### config.mk
export PLATFORM = ihp-sg13g2
export DESIGN_NAME = sw_lap_recorder
export DESIGN_NICKNAME = d
export VERILOG_FILES = /design/src/rtl/watch_pkg.sv /design/src/rtl/bcd_mmss_counter.sv /design/src/rtl/sw_lap_recorder.sv
export SDC_FILE = /design/constraint.sdc
export NUM_CORES = 1
export LEC_CHECK = 0
export BUFFER_PORTS_ARGS = -buffer_cell sg13g2_buf_2
export CAP_MARGIN = 10
export CORE_UTILIZATION = 45
export DETAILED_ROUTE_END_ITERATION = 10
export GPL_ROUTABILITY_DRIVEN = 0
export PLACE_DENSITY_LB_ADDON = 0.05
export SETUP_SLACK_MARGIN = 0.15
export SLEW_MARGIN = 20
export SYNTH_ARGS = -nofsm -noshare
export SYNTH_HDL_FRONTEND = slang
export SYNTH_SLANG_ARGS = --single-unit
export TNS_END_PERCENT = 20
### constraint.sdc
create_clock -name clk -period 3.33 [get_ports clk]
set_input_delay 0.1665 -clock clk [delete_from_list [all_inputs] [get_ports clk]]
set_output_delay 0.1665 -clock clk [all_outputs]
set_load 0.02 [all_outputs]
### src/rtl/watch_pkg.sv
// Shared watch definitions: stopwatch state encoding, BCD digit limits and time payload.
package watch_pkg;

   localparam int unsigned TIME_W    = 16;
   localparam int unsigned SEC_T_MAX = 5;
   localparam int unsigned U_MAX     = 9;
   localparam int unsigned MIN_T_MAX = 5;

   typedef enum logic [1:0] {
      IDLE   = 2'd0,
      RUN    = 2'd1,
      PAUSE  = 2'd2,
      RECALL = 2'd3
   } sw_state_t;

   typedef struct packed {
      logic [3:0] mm_t;
      logic [3:0] mm_u;
      logic [3:0] ss_t;
      logic [3:0] ss_u;
   } bcd_time_t;

   function automatic logic is_max_time(input bcd_time_t t);
      return (t.mm_t == 4'(MIN_T_MAX)) && (t.mm_u == 4'(U_MAX)) &&
             (t.ss_t == 4'(SEC_T_MAX)) && (t.ss_u == 4'(U_MAX));
   endfunction

endpackage

### src/rtl/bcd_mmss_counter.sv
// BCD MM:SS counter; clr beats en, wrap_c flags the 59:59 -> 00:00 step.
module bcd_mmss_counter
   import watch_pkg::*;
(
   input  logic      clk,
   input  logic      rst,
   input  logic      clr,
   input  logic      en,
   output bcd_time_t count,
   output logic      wrap_c
);

   bcd_time_t count_nxt;

   always_comb begin
      count_nxt = count;
      wrap_c    = 1'b0;
      if (clr) begin
         count_nxt = '0;
      end else if (en) begin
         if (count.ss_u != 4'(U_MAX)) begin
            count_nxt.ss_u = count.ss_u + 4'd1;
         end else begin
            count_nxt.ss_u = '0;
            if (count.ss_t != 4'(SEC_T_MAX)) begin
               count_nxt.ss_t = count.ss_t + 4'd1;
            end else begin
               count_nxt.ss_t = '0;
               if (count.mm_u != 4'(U_MAX)) begin
                  count_nxt.mm_u = count.mm_u + 4'd1;
               end else begin
                  count_nxt.mm_u = '0;
                  if (count.mm_t != 4'(MIN_T_MAX)) begin
                     count_nxt.mm_t = count.mm_t + 4'd1;
                  end else begin
                     count_nxt.mm_t = '0;
                     wrap_c         = 1'b1;
                  end
               end
            end
         end
      end
   end

   always_ff @(posedge clk) begin
      if (!rst) count <= '0;
      else      count <= count_nxt;
   end

endmodule

### src/rtl/sw_lap_recorder.sv
// Stopwatch with circular lap memory and recall onto the shared digit bus.
// Define SW_LAP_DELTA_EN to store per-lap durations instead of cumulative splits.
module sw_lap_recorder
   import watch_pkg::*;
#(
   parameter  int unsigned LAP_DEPTH = 8,
   localparam int unsigned AW        = $clog2(LAP_DEPTH)
) (
   input  logic          clk,
   input  logic          rst,
   input  logic          en_sec,
   input  logic          start_stop_btn,
   input  logic          lap_btn,
   input  logic          recall_btn,
   output logic [3:0]    mm_t_out,
   output logic [3:0]    mm_u_out,
   output logic [3:0]    ss_t_out,
   output logic [3:0]    ss_u_out,
   output logic [AW-1:0] lap_idx,
   output logic [AW:0]   lap_count,
   output logic          recall_active,
   output logic          ovf
);

   localparam int unsigned CW = AW + 1;

   sw_state_t       state, state_nxt;
   sw_state_t       ret_state, ret_state_nxt;
   logic [AW-1:0]   idx_q, idx_nxt;
   logic [CW-1:0]   lap_cnt_q, lap_cnt_nxt;
   logic [AW-1:0]   wr_ptr, wr_ptr_nxt;
   logic            ovf_q, ovf_nxt;

   logic            cnt_en, cnt_clr, wr_en, ovf_clr;
   logic [CW-1:0]   idx_inc;
   logic [AW-1:0]   rd_addr;
   bcd_time_t       count, wr_data, disp;
   logic            wrap_main_c, wrap_any_c;

   logic [TIME_W-1:0] mem [LAP_DEPTH];

   bcd_mmss_counter u_main (
      .clk    (clk),
      .rst    (rst),
      .clr    (cnt_clr),
      .en     (cnt_en),
      .count  (count),
      .wrap_c (wrap_main_c)
   );

`ifdef SW_LAP_DELTA_EN
   bcd_time_t delta;
   logic      wrap_delta_c;

   // Delta restarts at every effective lap press and every clear.
   bcd_mmss_counter u_delta (
      .clk    (clk),
      .rst    (rst),
      .clr    (cnt_clr | wr_en),
      .en     (cnt_en),
      .count  (delta),
      .wrap_c (wrap_delta_c)
   );

   assign wr_data    = delta;
   assign wrap_any_c = wrap_main_c | wrap_delta_c;
`else
   assign wr_data    = count;
   assign wrap_any_c = wrap_main_c;
`endif

   assign idx_inc = CW'(idx_q) + CW'(1);
   assign rd_addr = wr_ptr - AW'(1) - idx_q;

   // Next-state and control; button priority start_stop > lap > recall.
   always_comb begin
      state_nxt     = state;
      ret_state_nxt = ret_state;
      idx_nxt       = idx_q;
      cnt_en        = 1'b0;
      cnt_clr       = 1'b0;
      wr_en         = 1'b0;
      ovf_clr       = 1'b0;
      lap_cnt_nxt   = lap_cnt_q;
      wr_ptr_nxt    = wr_ptr;
      ovf_nxt       = ovf_q;

      case (state)
         IDLE: begin
            if (start_stop_btn) begin
               state_nxt = RUN;
            end else if (lap_btn) begin
               cnt_clr = 1'b1;
            end else if (recall_btn && (lap_cnt_q != '0)) begin
               state_nxt     = RECALL;
               ret_state_nxt = IDLE;
               idx_nxt       = '0;
            end
         end
         RUN: begin
            cnt_en = en_sec;
            if (start_stop_btn) state_nxt = PAUSE;
            else if (lap_btn)   wr_en     = 1'b1;
         end
         PAUSE: begin
            if (start_stop_btn) begin
               state_nxt = RUN;
            end else if (lap_btn) begin
               cnt_clr   = 1'b1;
               ovf_clr   = 1'b1;
               state_nxt = IDLE;
            end else if (recall_btn && (lap_cnt_q != '0)) begin
               state_nxt     = RECALL;
               ret_state_nxt = PAUSE;
               idx_nxt       = '0;
            end
         end
         RECALL: begin
            if (start_stop_btn) begin
               state_nxt = ret_state;
            end else if (recall_btn) begin
               idx_nxt = (idx_inc >= lap_cnt_q) ? '0 : AW'(idx_inc);
            end
         end
         default: state_nxt = IDLE;
      endcase

      if (cnt_clr) begin
         lap_cnt_nxt = '0;
         wr_ptr_nxt  = '0;
      end else if (wr_en) begin
         wr_ptr_nxt = wr_ptr + AW'(1);
         if (lap_cnt_q != CW'(LAP_DEPTH)) lap_cnt_nxt = lap_cnt_q + CW'(1);
      end

      if (ovf_clr)         ovf_nxt = 1'b0;
      else if (wrap_any_c) ovf_nxt = 1'b1;
   end

   // Display source: recalled entry in RECALL, live count otherwise.
   always_comb begin
      disp = count;
      if (state == RECALL) disp = bcd_time_t'(mem[rd_addr]);
   end

   always_ff @(posedge clk) begin
      if (!rst) begin
         state         <= IDLE;
         ret_state     <= IDLE;
         idx_q         <= '0;
         lap_cnt_q     <= '0;
         wr_ptr        <= '0;
         ovf_q         <= 1'b0;
         mm_t_out      <= '0;
         mm_u_out      <= '0;
         ss_t_out      <= '0;
         ss_u_out      <= '0;
         lap_idx       <= '0;
         lap_count     <= '0;
         recall_active <= 1'b0;
         ovf           <= 1'b0;
      end else begin
         state         <= state_nxt;
         ret_state     <= ret_state_nxt;
         idx_q         <= idx_nxt;
         lap_cnt_q     <= lap_cnt_nxt;
         wr_ptr        <= wr_ptr_nxt;
         ovf_q         <= ovf_nxt;
         mm_t_out      <= disp.mm_t;
         mm_u_out      <= disp.mm_u;
         ss_t_out      <= disp.ss_t;
         ss_u_out      <= disp.ss_u;
         lap_idx       <= idx_q;
         lap_count     <= lap_cnt_q;
         recall_active <= (state == RECALL);
         ovf           <= ovf_q;
      end
   end

   // Lap memory has no reset; reset only blocks a write in flight.
   always_ff @(posedge clk) begin
      if (rst && wr_en) mem[wr_ptr] <= wr_data;
   end

endmodule

==> metrics.md, run 1 <==
| Metric | Value |
|---|---|
| Starting Density | 46.4% |
| Crit path kind | flop to flop |
| Worst slew pin tran | 732 ps |
| Max FO, Critical Path | 8 |
| Metal3 WL | ~12000 um |
| Metal4 GRT Util | 0% |
| Largest net degree at the start of global routing | 17 |
| Setup Fix Bufs, Post-CTS | 0 |
| Io pins | 31 |
| Fin Hold WS | around 47 ps |
| Placement Cell Area | approximately 17000 um2 |
| DPL Wire Length | ~19000 um |
| Area share of and/or/nand/nor cells after synthesis | ~6.8% |
| Cell depth of the worst flop-to-flop path | 8 |
| Die ar. | roughly 50000 um2 |
| Port bufs | 30 |
| WL Metal2 | approximately 14000 um |
| Run status | finished, violations left |
| Root Buffer | buf_8 |
| Vias | roughly 5.4k |
| Synth Flop Type | dfrbpq_1 |
| Num CTS Buffers | 49 |
| Max Clock Freq | between 400 and 500 MHz |
| Metal3 Usage GRT | 12.3% |
| Routed wl Metal4 | approximately 240 um |
| Peak VDD IR | 2.49 mV |
| Sequential Power Share | a little under three fifths |
| Via density | just under 6 |
| Tmin final | about 2200 ps |
| Tap cells | 0 |
| Violated checks | fanout limit |
| Synthesized area | 15600 um2 |
| Synth Instances | 660 |
| Critical path endpoint | ss_t_out[1] |
| Mux cell area share after synthesis | 22.8% |
| Main combinational cell family by area after synthesis | multiplexers |
| Crit path from | wr_ptr[0] |
| Clock Latency Late Sink | 370 ps |
| Fraction of layout cells with a size suffix above 1 | around 9% |
| Critical path required time | between 3000 and 4000 ps |
| ANT cells | 0 |
| RSZ-0062 raised after global routing | false |
| Worst Hold Class | primary input to flop |
| Layout area overhead | 18.1% |
| Detail Route Antenna Nets | 0 |
| Place WS | around 1100 ps |
| Worst setup EP type | flop |
| DRC Markers | 0 |
| Final Slew Violations | 0 |
| Xor-xnor portion of the synthesized cell area | under 10% |
| GRT Total Usage | approximately 7.4% |
| PnR worst setup slack | around 1200 ps |
| Antenna violations before repair | 0 |
| Area of the multi-input gates | roughly 5600 um2 |
| Clock Power Share | about two fifths |
| Int Pwr | 4.47 mW |
| Clock sinks | approximately 180 |
| Startpoint types | flop |
| CP Data Arrival Time | roughly 2400 ps |
| Final period util | 64.7% |
| Clk_skew | 5.48 ps |
| Reg-to-reg critical path endpoint | ss_t_out[1] |
| GRT overflow | 0 |
| Setup TNS Final | 0 ps |
| Max-fanout violation count | 1 |
| CTS clk-pin slew, worst paths | ~30 ps |
| Unique masters post-synth | 34 |
| Number of nets in the layout | around 930 |
| Die X-Extent | ~220 um |
| Die H | ~220 um |
| TritonRoute pass-1 iters | 4 |
| H-tree depth | 5 |
| Drt wl/cell | approximately 28 um |
| Final core utilization | between 50 and 60% |
| Worst R2R Start | wr_ptr[0] |
| Post-CTS sizing | 0 |
| Final Cell Area | around 18000 um2 |
| Num rows | 48 |
| CTS tree | built |
| Lkg Pwr | between 1000 and 1500 nW |
| Complex-gate fraction of the synthesized area | roughly 4.5% |
| Metal2 Use GR | between 10% and 20% |
| Combinational power share | roughly 2.1% |
| Synthesized area per cell | between 20 and 25 um2 |
| Final Hold Viols | 0 |
| #FFs+latches synth | 183 |
| Sequential share of the synthesized area | a little under three fifths |
| Power Density | roughly 280 nW/um2 |
| First-pass GRT wire length | about 41000 um |
| Net Sw Frac | about 15% |
| Busiest metal layer after global routing | Metal2 |
| P_sw | around 0.77 mW |
| # setup viols final | 0 |
| Synth warn | 1 |
| Flop2flop setup slack | around 1200 ps |
| Core area | around 34000 um2 |
| Post-cts hold buffer count | 0 |
| FF+latch area | about 9000 um2 |
| Layout filler cell count | roughly 1.8k |
| Slew margin rel. | 70.8% |
| Initial DRC Count | 157 |
| Max-cap violations | 0 |
| Routed wire length | 26500 um |
| Max clock buf depth | 3 |
| Vias in the first global route | between 5k and 6k |
## Yosys cell counts, types with 3 or more instances
cell type,count,area [um2]
nand2_1,19,138
a22oi_1,3,32.5
buf_8,7,165
nand2b_1,8,72.6
a21o_1,3,38.1
inv_1,45,245
a21oi_1,14,127
nand3_1,9,81.6
buf_4,9,131
mux2_1,129,2340
o21ai_1,28,254
nor3_1,19,172
xor2_1,10,145
xnor2_1,9,131
and3_1,3,38.1
buf_16,4,181
mux4_1,32,1220
nor2_1,29,210
buf_1,35,254
nor2b_1,10,90.7
dfrbpq_1,183,8960
a221oi_1,17,247
and2_1,12,109
buf_2,9,81.6
## power by group through the flow
| stage | clock network, mW | registers, mW | logic [mW] |
|---|---|---|---|
| after floorplan | 0 | 3.02 | 0.0929 |
| after global placement | 0 | 3.02 | 0.108 |
| after detailed placement | 0 | 3.02 | 0.108 |
| after CTS | 2.17 | 2.99 | 0.109 |
| after global routing | 2.26 | 2.99 | 0.122 |
| final | 2.14 | 2.99 | 0.112 |
## per-layer routing
layer / share of wire (%) / up-vias
Metal5: 0 / -
Metal4: 0.90 / 0
Metal3: 46 / 39
Metal2: 53 / 2510
Metal1: - / 2838
## how the worst min path moves through the flow
stage           start         endpoint  cells past startpoint
3_5_place_dp    ovf_q              ovf                      1
5_1_grt        en_sec  u_main.count[0]                      4
2_1_floorplan   ovf_q              ovf                      1
3_3_place_gp    ovf_q              ovf                      1
4_1_cts        en_sec  u_main.count[0]                      4
6_report       en_sec  u_main.count[0]                      4
## worst max-delay path, cell delays in order (launching register included)
cell      delay [ps]
dfrbpq_1         270
nor2b_1          180
o21ai_1           90
xnor2_1          520
buf_1            260
buf_2            250
mux4_1           210
inv_1             40
a221oi_1         170
## layout make-up
type,count,share of cell area [%]
sequential,183,48.6
clock buffer,49,8.15
timing repair buffer,97,4.13
tie,183,7.19
multi-input combinational,366,30.3
inverter,46,1.39
clock inverter,9,0.265
## sequential cells by signal, summed over array words and instances, names as in the netlist, 4 cells and up
signal,count
lap_count,4
lap_cnt_q,4
mem,128
mm_t_out,4
ss_t_out,4
ss_u_out,4
mm_u_out,4
u_main.count,16
## placed cells by master (no fill, tap or decap), types with 8 or more instances in the layout
cell type | Yosys | routed
nor3_1 | 19 | 19
nor2b_1 | 10 | 10
nand2_1 | 19 | 19
nand2b_1 | 8 | 8
xnor2_1 | 9 | 9
mux2_1 | 129 | 129
buf_16 | 4 | 16
xor2_1 | 10 | 10
nand3_1 | 9 | 9
buf_8 | 7 | 33
and2_1 | 12 | 12
o21ai_1 | 28 | 28
tiehi | 1 | 183
a221oi_1 | 17 | 17
dfrbpq_1 | 183 | 183
mux4_1 | 32 | 32
nor2_1 | 29 | 29
buf_1 | 35 | 65
a21oi_1 | 14 | 14
inv_1 | 45 | 54
buf_2 | 9 | 32
## per-stage QoR
step                      power [mW]  std cells
after floorplan                 3.11        842
after global placement          3.13        875
after detailed placement        3.13        875
after CTS                       5.26        933
after global routing            5.38        933
final                           5.24        933
## kinds of logic after synthesis
logic type | Yosys count
DFF | 183
muxes | 161
and+or+nand+nor | 121
buffers and inverters | 110
AOI/OAI and AO/OA | 65
xor gates and xnor gates | 19
other | 1
Note: power is estimated with default switching activity, not from simulation.
==> inputs of run 2 (changes only) <==
--- a/config.mk
+++ b/config.mk
@@ -5,6 +5,7 @@
 export SDC_FILE = /design/constraint.sdc
 export NUM_CORES = 1
 export LEC_CHECK = 0
+export ABC_AREA = 1
 export BUFFER_PORTS_ARGS = -buffer_cell sg13g2_buf_2
 export CAP_MARGIN = 10
 export CORE_UTILIZATION = 45
==> constraint.sdc (replaced) <==
create_clock -name clk -period 2 [get_ports clk]
set_input_delay 0.1 -clock clk [delete_from_list [all_inputs] [get_ports clk]]
set_output_delay 0.1 -clock clk [all_outputs]
set_load 0.02 [all_outputs]
==> metrics.md, run 2 <==
| Metric | Value |
|---|---|
| Run status | finished, violations left (unchanged) |
| Violated checks | fanout limit (unchanged) |
| Yosys top cell area share | 54.3% (was 57.3%) |
| Cell depth of the worst flop-to-flop path | 14 (was 8) |
| Root Buffer | buf_8 (unchanged) |
| Worst setup EP type | flop (unchanged) |
| Peak VDD IR | 9.75 mV (was 2.49 mV) |
| Crit path kind | flop to flop (unchanged) |
| Synth area leader | dfrbpq_1 (unchanged) |
| Largest reg by FF count | mem (unchanged) |
| Tap cells | 0 (unchanged) |
| Drt wl/cell | 23.4 um (was 28.4 um) |
| DRC Markers | 0 (unchanged) |
| Max-fanout violation count | 1 (unchanged) |
| Final period util | 83.4% (was 64.7%) |
| Synthesized area | 16500 um2 (was 15600 um2) |
| CTS clk-pin slew, worst paths | 30 ps (about the same) |
| Via density | 5.38 (was 5.77) |
| GRT Total Usage | 8.59% (was 7.40%) |
| Starting Density | 45.7% (was 46.4%) |
| Slew margin rel. | 78.7% (was 70.8%) |
| # setup viols final | 0 (unchanged) |
| Synth warn | 1 (unchanged) |
| Fraction of layout cells with a size suffix above 1 | 9.06% (was 9.11%) |
| Lkg Pwr | 1100 nW (was 1060 nW) |
| Metal3 WL | 14700 um (was 12200 um) |
| Die H | 227 um (was 221 um) |
| Detail Route Antenna Nets | 0 (unchanged) |
| Max FO, Critical Path | 8 (unchanged) |
| Final Hold Viols | 0 (unchanged) |
| Most common library cells after synthesis | 206 x nand2_1, 183 x dfrbpq_1, 155 x o21ai_1, 143 x nand3_1, 113 x inv_1 (was 183 x dfrbpq_1, 129 x mux2_1, 45 x inv_1, 35 x buf_1, 32 x mux4_1) |
| Io pins | 31 (unchanged) |
| Top flop regs | mem x128, u_main.count x16 (unchanged) |
| Layout filler cell count | 2080 (was 1772) |
| H-tree depth | 5 (unchanged) |
| Most common cell after layout, fill and taps aside | nand2_1 |
| CP Data Arrival Time | 1910 ps (was 2370 ps) |
| Final std cells w/o fill | 1391 (was 933) |
| Num rows | 50 (was 48) |
| Synth Flop Type | dfrbpq_1 (unchanged) |
| Unique masters post-synth | 29 (was 34) |
| Routed wl Metal4 | 692 um (was 239 um) |
| WHS Path Cells | 4 (unchanged) |
| Num CTS Buffers | 49 (unchanged) |
| PnR worst setup slack | 331 ps (was 1180 ps) |
| Die X-Extent | 227 um (was 221 um) |
| Clock sinks | 183 (unchanged) |
| CTS tree | built (unchanged) |
| Fin Hold WS | 43.2 ps (was 47.4 ps) |
| Clock Latency Late Sink | 370 ps (about the same) |
| Max-cap violations | 0 (unchanged) |
| Worst slew pin tran | 533 ps (was 732 ps) |
| Sequential share of the synthesized area | 54.3% (was 57.3%) |
| Vias in the first global route | 7611 (was 5787) |
| Initial DRC Count | 320 (was 157) |
| Largest net degree at the start of global routing | 17 (unchanged) |
| Die ar. | 51300 um2 (was 49000 um2) |
| GRT overflow | 0 (unchanged) |
| WL Metal2 | 17100 um (was 14100 um) |
| Final Total Pwr | 8.73 mW (was 5.24 mW) |
| Max Clock Freq | 599 MHz (was 464 MHz) |
| RSZ-0062 raised after global routing | true (was false) |
| Max reg flops | 128 (unchanged) |
| Port bufs | 30 (unchanged) |
| Top cells by area, synth | dfrbpq_1 54%, nand2_1 9.1%, o21ai_1 8.5% (was dfrbpq_1 57%, mux2_1 15%, mux4_1 7.8%) |
| First-pass GRT wire length | 50800 um (was 41100 um) |
| Vias | 7490 (was 5387) |
| Worst Hold Class | primary input to flop (unchanged) |
| DPL Wire Length | 24700 um (was 19100 um) |
| Most frequent cells in the layout | 206 x nand2_1, 183 x dfrbpq_1, 183 x tiehi (was 183 x dfrbpq_1, 183 x tiehi, 129 x mux2_1) |
| Number of nets in the layout | 1390 (was 932) |
| ANT cells | 0 (unchanged) |
| TritonRoute pass-1 iters | 5 (was 4) |
| Synth Instances | 1081 (was 660) |
| Power Density | 441 nW/um2 (was 284 nW/um2) |
| Placed Cells incl. Taps | 1325 (was 875) |
| Synthesized area per cell | 15.3 um2 (was 23.7 um2) |
| Top sig layer | Metal5 (was Metal4) |
| Place WS | 309 ps (was 1140 ps) |
| Final Slew Violations | 0 (unchanged) |
| Routed wire length | 32500 um (was 26500 um) |
| Core area | 36100 um2 (was 33700 um2) |
| Clk_skew | 6.69 ps (was 5.48 ps) |
| Antenna violations before repair | 0 (unchanged) |
| Max clock buf depth | 3 (unchanged) |
| Top-count cell post-synth | nand2_1 (was dfrbpq_1) |
| Tmin final | 1670 ps (was 2150 ps) |
| #FFs+latches synth | 183 (unchanged) |
| Setup TNS Final | 0 ps (unchanged) |
| Layout area overhead | 19.8% (was 18.1%) |
| Critical path required time | 2240 ps (was 3540 ps) |
| Startpoint types | flop (unchanged) |
[run 2: changes by cell type after synthesis, moves of 56 or more]
cell / change
o21ai_1: +127
mux2_1: -129
nand3_1: +134
nand2b_1: +56
inv_1: +68
nand2_1: +187
[run 2: stage by stage]
step / instance area, um2 / utilization [%]
after detailed placement: 18100 / 50.2
after global placement: 18100 / 50.2
final: 19800 / 54.8
after CTS: 19700 / 54.6
after floorplan: 17800 / -
after global routing: 19800 / 54.8
[run 2: logic make-up (layout without fill, tap and decap cells)]
group / after synthesis / in the layout / share of synthesized area (%)
simple gates: 497 / 497 / 25.0
buf+inv: 203 / 331 / 9.39
compound gates: 185 / 185 / 10.2
flops: 183 / 183 / 54.3
xor+xnor: 12 / 12 / 1.05
other cells: 1 / 183 / 0.0439
[run 2: area by class of cell]
| class | instances | area [um2] | area share [%] |
|---|---|---|---|
| Tie cell | 183 | 1330 | 6.71 |
| Sequential cell | 183 | 8960 | 45.3 |
| Clock inverter | 9 | 49.0 | 0.248 |
| Clock buffer | 49 | 1500 | 7.60 |
| Timing Repair Buffer | 148 | 1230 | 6.22 |
| Inverter | 125 | 717 | 3.62 |
| Multi-Input combinational cell | 694 | 5990 | 30.3 |
[run 2: power breakdown]
part	total (mW)	switching, mW	internal, mW
Combinational	0.190	0.140	0.0491
Clock	3.56	1.18	2.39
Sequential	4.98	0.00717	4.97
Total	8.73	1.32	7.40
[run 2: layer usage]
layer / vias to the layer above / global-route usage [%]
Metal2: 3335 / 20.8
Metal5: - / 0
Metal3: 95 / 14.1
Metal4: 2 / 0.0768
Metal1: 4058 / -
[run 2: timing repair]
action,CTS,global route
hold buffers,2,0
endpoints found under the hold margin,5,0
gates resized for setup,0,2
endpoints found under the setup margin,0,8
setup buffers,0,6
[run 2: final timing paths]
path | from | end | slack (ps)
worst max-delay path | wr_ptr[1] | ss_t_out[0] | 330
worst min-delay path | lap_btn | ovf_q | 40
worst max register to register | wr_ptr[1] | ss_t_out[0] | 330
worst min register to register | ovf_q | ovf | 270
[run 2: critical path: stages (launching register included)]
cell      delay (ps)
dfrbpq_1         260
inv_1             70
nor2_1           110
inv_1             50
o21ai_1           50
nand2_2          110
nand2_1           70
buf_4            120
buf_1            160
buf_2            150
nand2b_1          70
nand3_1           50
nand3_1          100
nand2_1           80
a21oi_1           80
==> inputs of run 3 (changes only) <==
==> constraint.sdc (replaced) <==
create_clock -name clk -period 1.55 [get_ports clk]
set_input_delay 0.0775 -clock clk [delete_from_list [all_inputs] [get_ports clk]]
set_output_delay 0.0775 -clock clk [all_outputs]
set_load 0.02 [all_outputs]
==> metrics.md, run 3 (synthesized netlist as in run 2, its figures left out) <==
| Metric | Value |
|---|---|
| Worst setup EP type | flop (unchanged) |
| Core area | 36100 um2 (unchanged) |
| Tap cells | 0 (unchanged) |
| Via density | 5.36 (was 5.38) |
| DPL Wire Length | 25300 um (was 24700 um) |
| Final period util | 87.3% (was 83.4%) |
| Detail Route Antenna Nets | 0 (unchanged) |
| # setup viols final | 0 (unchanged) |
| Slew margin rel. | 88.9% (was 78.7%) |
| Clk_skew | 4.70 ps (was 6.69 ps) |
| Top flop regs | mem x128, u_main.count x16 (unchanged) |
| Fin Hold WS | 62.1 ps (was 43.2 ps) |
| CP Data Arrival Time | 1600 ps (was 1910 ps) |
| Most common cell after layout, fill and taps aside | nand2_1 (unchanged) |
| Metal3 WL | 15400 um (was 14700 um) |
| Startpoint types | flop (unchanged) |
| Antenna violations before repair | 0 (unchanged) |
| Fraction of layout cells with a size suffix above 1 | 13.2% (was 9.06%) |
| CTS tree | built (unchanged) |
| Lkg Pwr | 1080 nW (was 1100 nW) |
| Io pins | 31 (unchanged) |
| Worst slew pin tran | 277 ps (was 533 ps) |
| Place WS | -23.8 ps (was 309 ps) |
| Layout area overhead | 23.9% (was 19.8%) |
| Most frequent cells in the layout | 196 x nand2_1, 183 x tiehi, 176 x dfrbpq_1 (was 206 x nand2_1, 183 x dfrbpq_1, 183 x tiehi) |
| Peak VDD IR | 32.6 mV (was 9.75 mV) |
| Root Buffer | buf_8 (unchanged) |
| Max-fanout violation count | 1 (unchanged) |
| Routed wire length | 33900 um (was 32500 um) |
| Combinational power share | 2.5% (was 2.2%) |
| Int Pwr | 9.58 mW (was 7.40 mW) |
| GRT Total Usage | 8.88% (was 8.59%) |
| Largest reg by FF count | mem (unchanged) |
| Die H | 227 um (unchanged) |
| TritonRoute pass-1 iters | 4 (was 5) |
| Starting Density | 45.7% (unchanged) |
| Initial DRC Count | 314 (was 320) |
| Largest net degree at the start of global routing | 17 (unchanged) |
| Final Total Pwr | 11.3 mW (was 8.73 mW) |
| GRT overflow | 0 (unchanged) |
| Worst Hold Class | primary input to flop (unchanged) |
| WL Metal2 | 18100 um (was 17100 um) |
| Max-cap violations | 0 (unchanged) |
| Die X-Extent | 227 um (unchanged) |
| Port bufs | 30 (unchanged) |
| Tmin final | 1350 ps (was 1670 ps) |
| Sequential Power Share | 56.8% (was 57.0%) |
| H-tree depth | 5 (unchanged) |
| Vias | 7604 (was 7490) |
| Number of nets in the layout | 1418 (was 1390) |
| P_sw | 1.73 mW (was 1.32 mW) |
| Final std cells w/o fill | 1419 (was 1391) |
| Run status | finished, violations left (unchanged) |
| Max reg flops | 128 (unchanged) |
| Violated checks | fanout limit (unchanged) |
| Final core utilization | 56.6% (was 54.8%) |
| DRC Markers | 0 (unchanged) |
| Die ar. | 51300 um2 (unchanged) |
| Placed Cells incl. Taps | 1346 (was 1325) |
| Final Hold Viols | 0 (unchanged) |
| Routed wl Metal4 | 336 um (was 692 um) |
| First-pass GRT wire length | 52000 um (was 50800 um) |
| Num CTS Buffers | 49 (unchanged) |
| Final Slew Violations | 0 (unchanged) |
| ANT cells | 0 (unchanged) |
| Crit path kind | flop to flop (unchanged) |
| Power Density | 553 nW/um2 (was 441 nW/um2) |
| Drt wl/cell | 23.9 um (was 23.4 um) |
| Flop2flop setup slack | 200 ps (was 330 ps) |
| PnR worst setup slack | 196 ps (was 331 ps) |
| Clock sinks | 183 (unchanged) |
| RSZ-0062 raised after global routing | true (unchanged) |
| Clock Latency Late Sink | 370 ps (about the same) |
| Max clock buf depth | 3 (unchanged) |
| Clock Power Share | 40.7% (was 40.8%) |
| Critical path required time | 1790 ps (was 2240 ps) |
| Max FO, Critical Path | 8 (unchanged) |
| Num rows | 50 (unchanged) |
| CTS clk-pin slew, worst paths | 30 ps (about the same) |
| Vias in the first global route | 7798 (was 7611) |
| Max Clock Freq | 739 MHz (was 599 MHz) |
| Net Sw Frac | 15.3% (was 15.2%) |
-- run 3: cell types whose count changed in the layout (fill, tap and decap cells not counted), sizes merged --
cell,previous run,this run
dlygate4sd3,2,3
buf,195,222
-- run 3: layout make-up --
cell class	instances	area, um2
clock buffers	49	1500
clock inverters	9	49.0
fillers	2044	15700
inverters	125	724
multi-input cells	694	6070
flip-flops and latches	183	8980
tie cells	183	1330
repair buffers	176	1810
-- run 3: what timing repair did --
item,in CTS,in global routing
endpoints found under the setup margin,56,123
hold endpoints to repair,4,0
pin swaps,2,20
setup buffers,2,10
gates resized for setup,15,51
hold buffers,3,0
-- run 3: final timing paths --
check	startpoint	to	depth (start not counted)
setup / recovery	idx_q[0]	mm_u_out[3]	12
hold reg to reg	ovf_q	ovf	2
hold / removal	recall_btn	idx_q[0]	5
setup reg to reg	idx_q[0]	mm_u_out[3]	12
-- run 3: power groups by stage --
stage               registers [mW]  logic, mW  clock network [mW]
global route                  6.42      0.316                4.87
global placement              6.48      0.252                   0
CTS                           6.42      0.261                4.66
floorplan                     6.48      0.180                   0
detailed placement            6.48      0.252                   0
finish                        6.42      0.281                4.61
-- run 3: critical path, stage by stage, from the launching register on --
cell and delay (ps):
dfrbpq_2 210, buf_2 100, nor2_2 40, a21oi_2 100, xnor2_1 110, buf_2 110
buf_4 140, buf_1 110, nand2b_1 60, nand3_1 50, nand3_1 90, nand2_1 60
a21oi_1 60
-- run 3: per-stage QoR --
| stage | TNS, ps | cell area, um2 |
|---|---|---|
| after global routing | 0 | 20500 |
| after CTS | 0 | 20100 |
| final | 0 | 20500 |
| after global placement | -32.8 | 18500 |
| after detailed placement | -23.8 | 18500 |
| after floorplan | 0 | 17800 |
-- run 3: metal layers --
layer	track usage, %	up-vias	share of wire (%)
Metal1	-	4114	-
Metal2	21.5	3423	53
Metal3	14.7	67	46
Metal4	0	0	0.99
Metal5	0	-	0
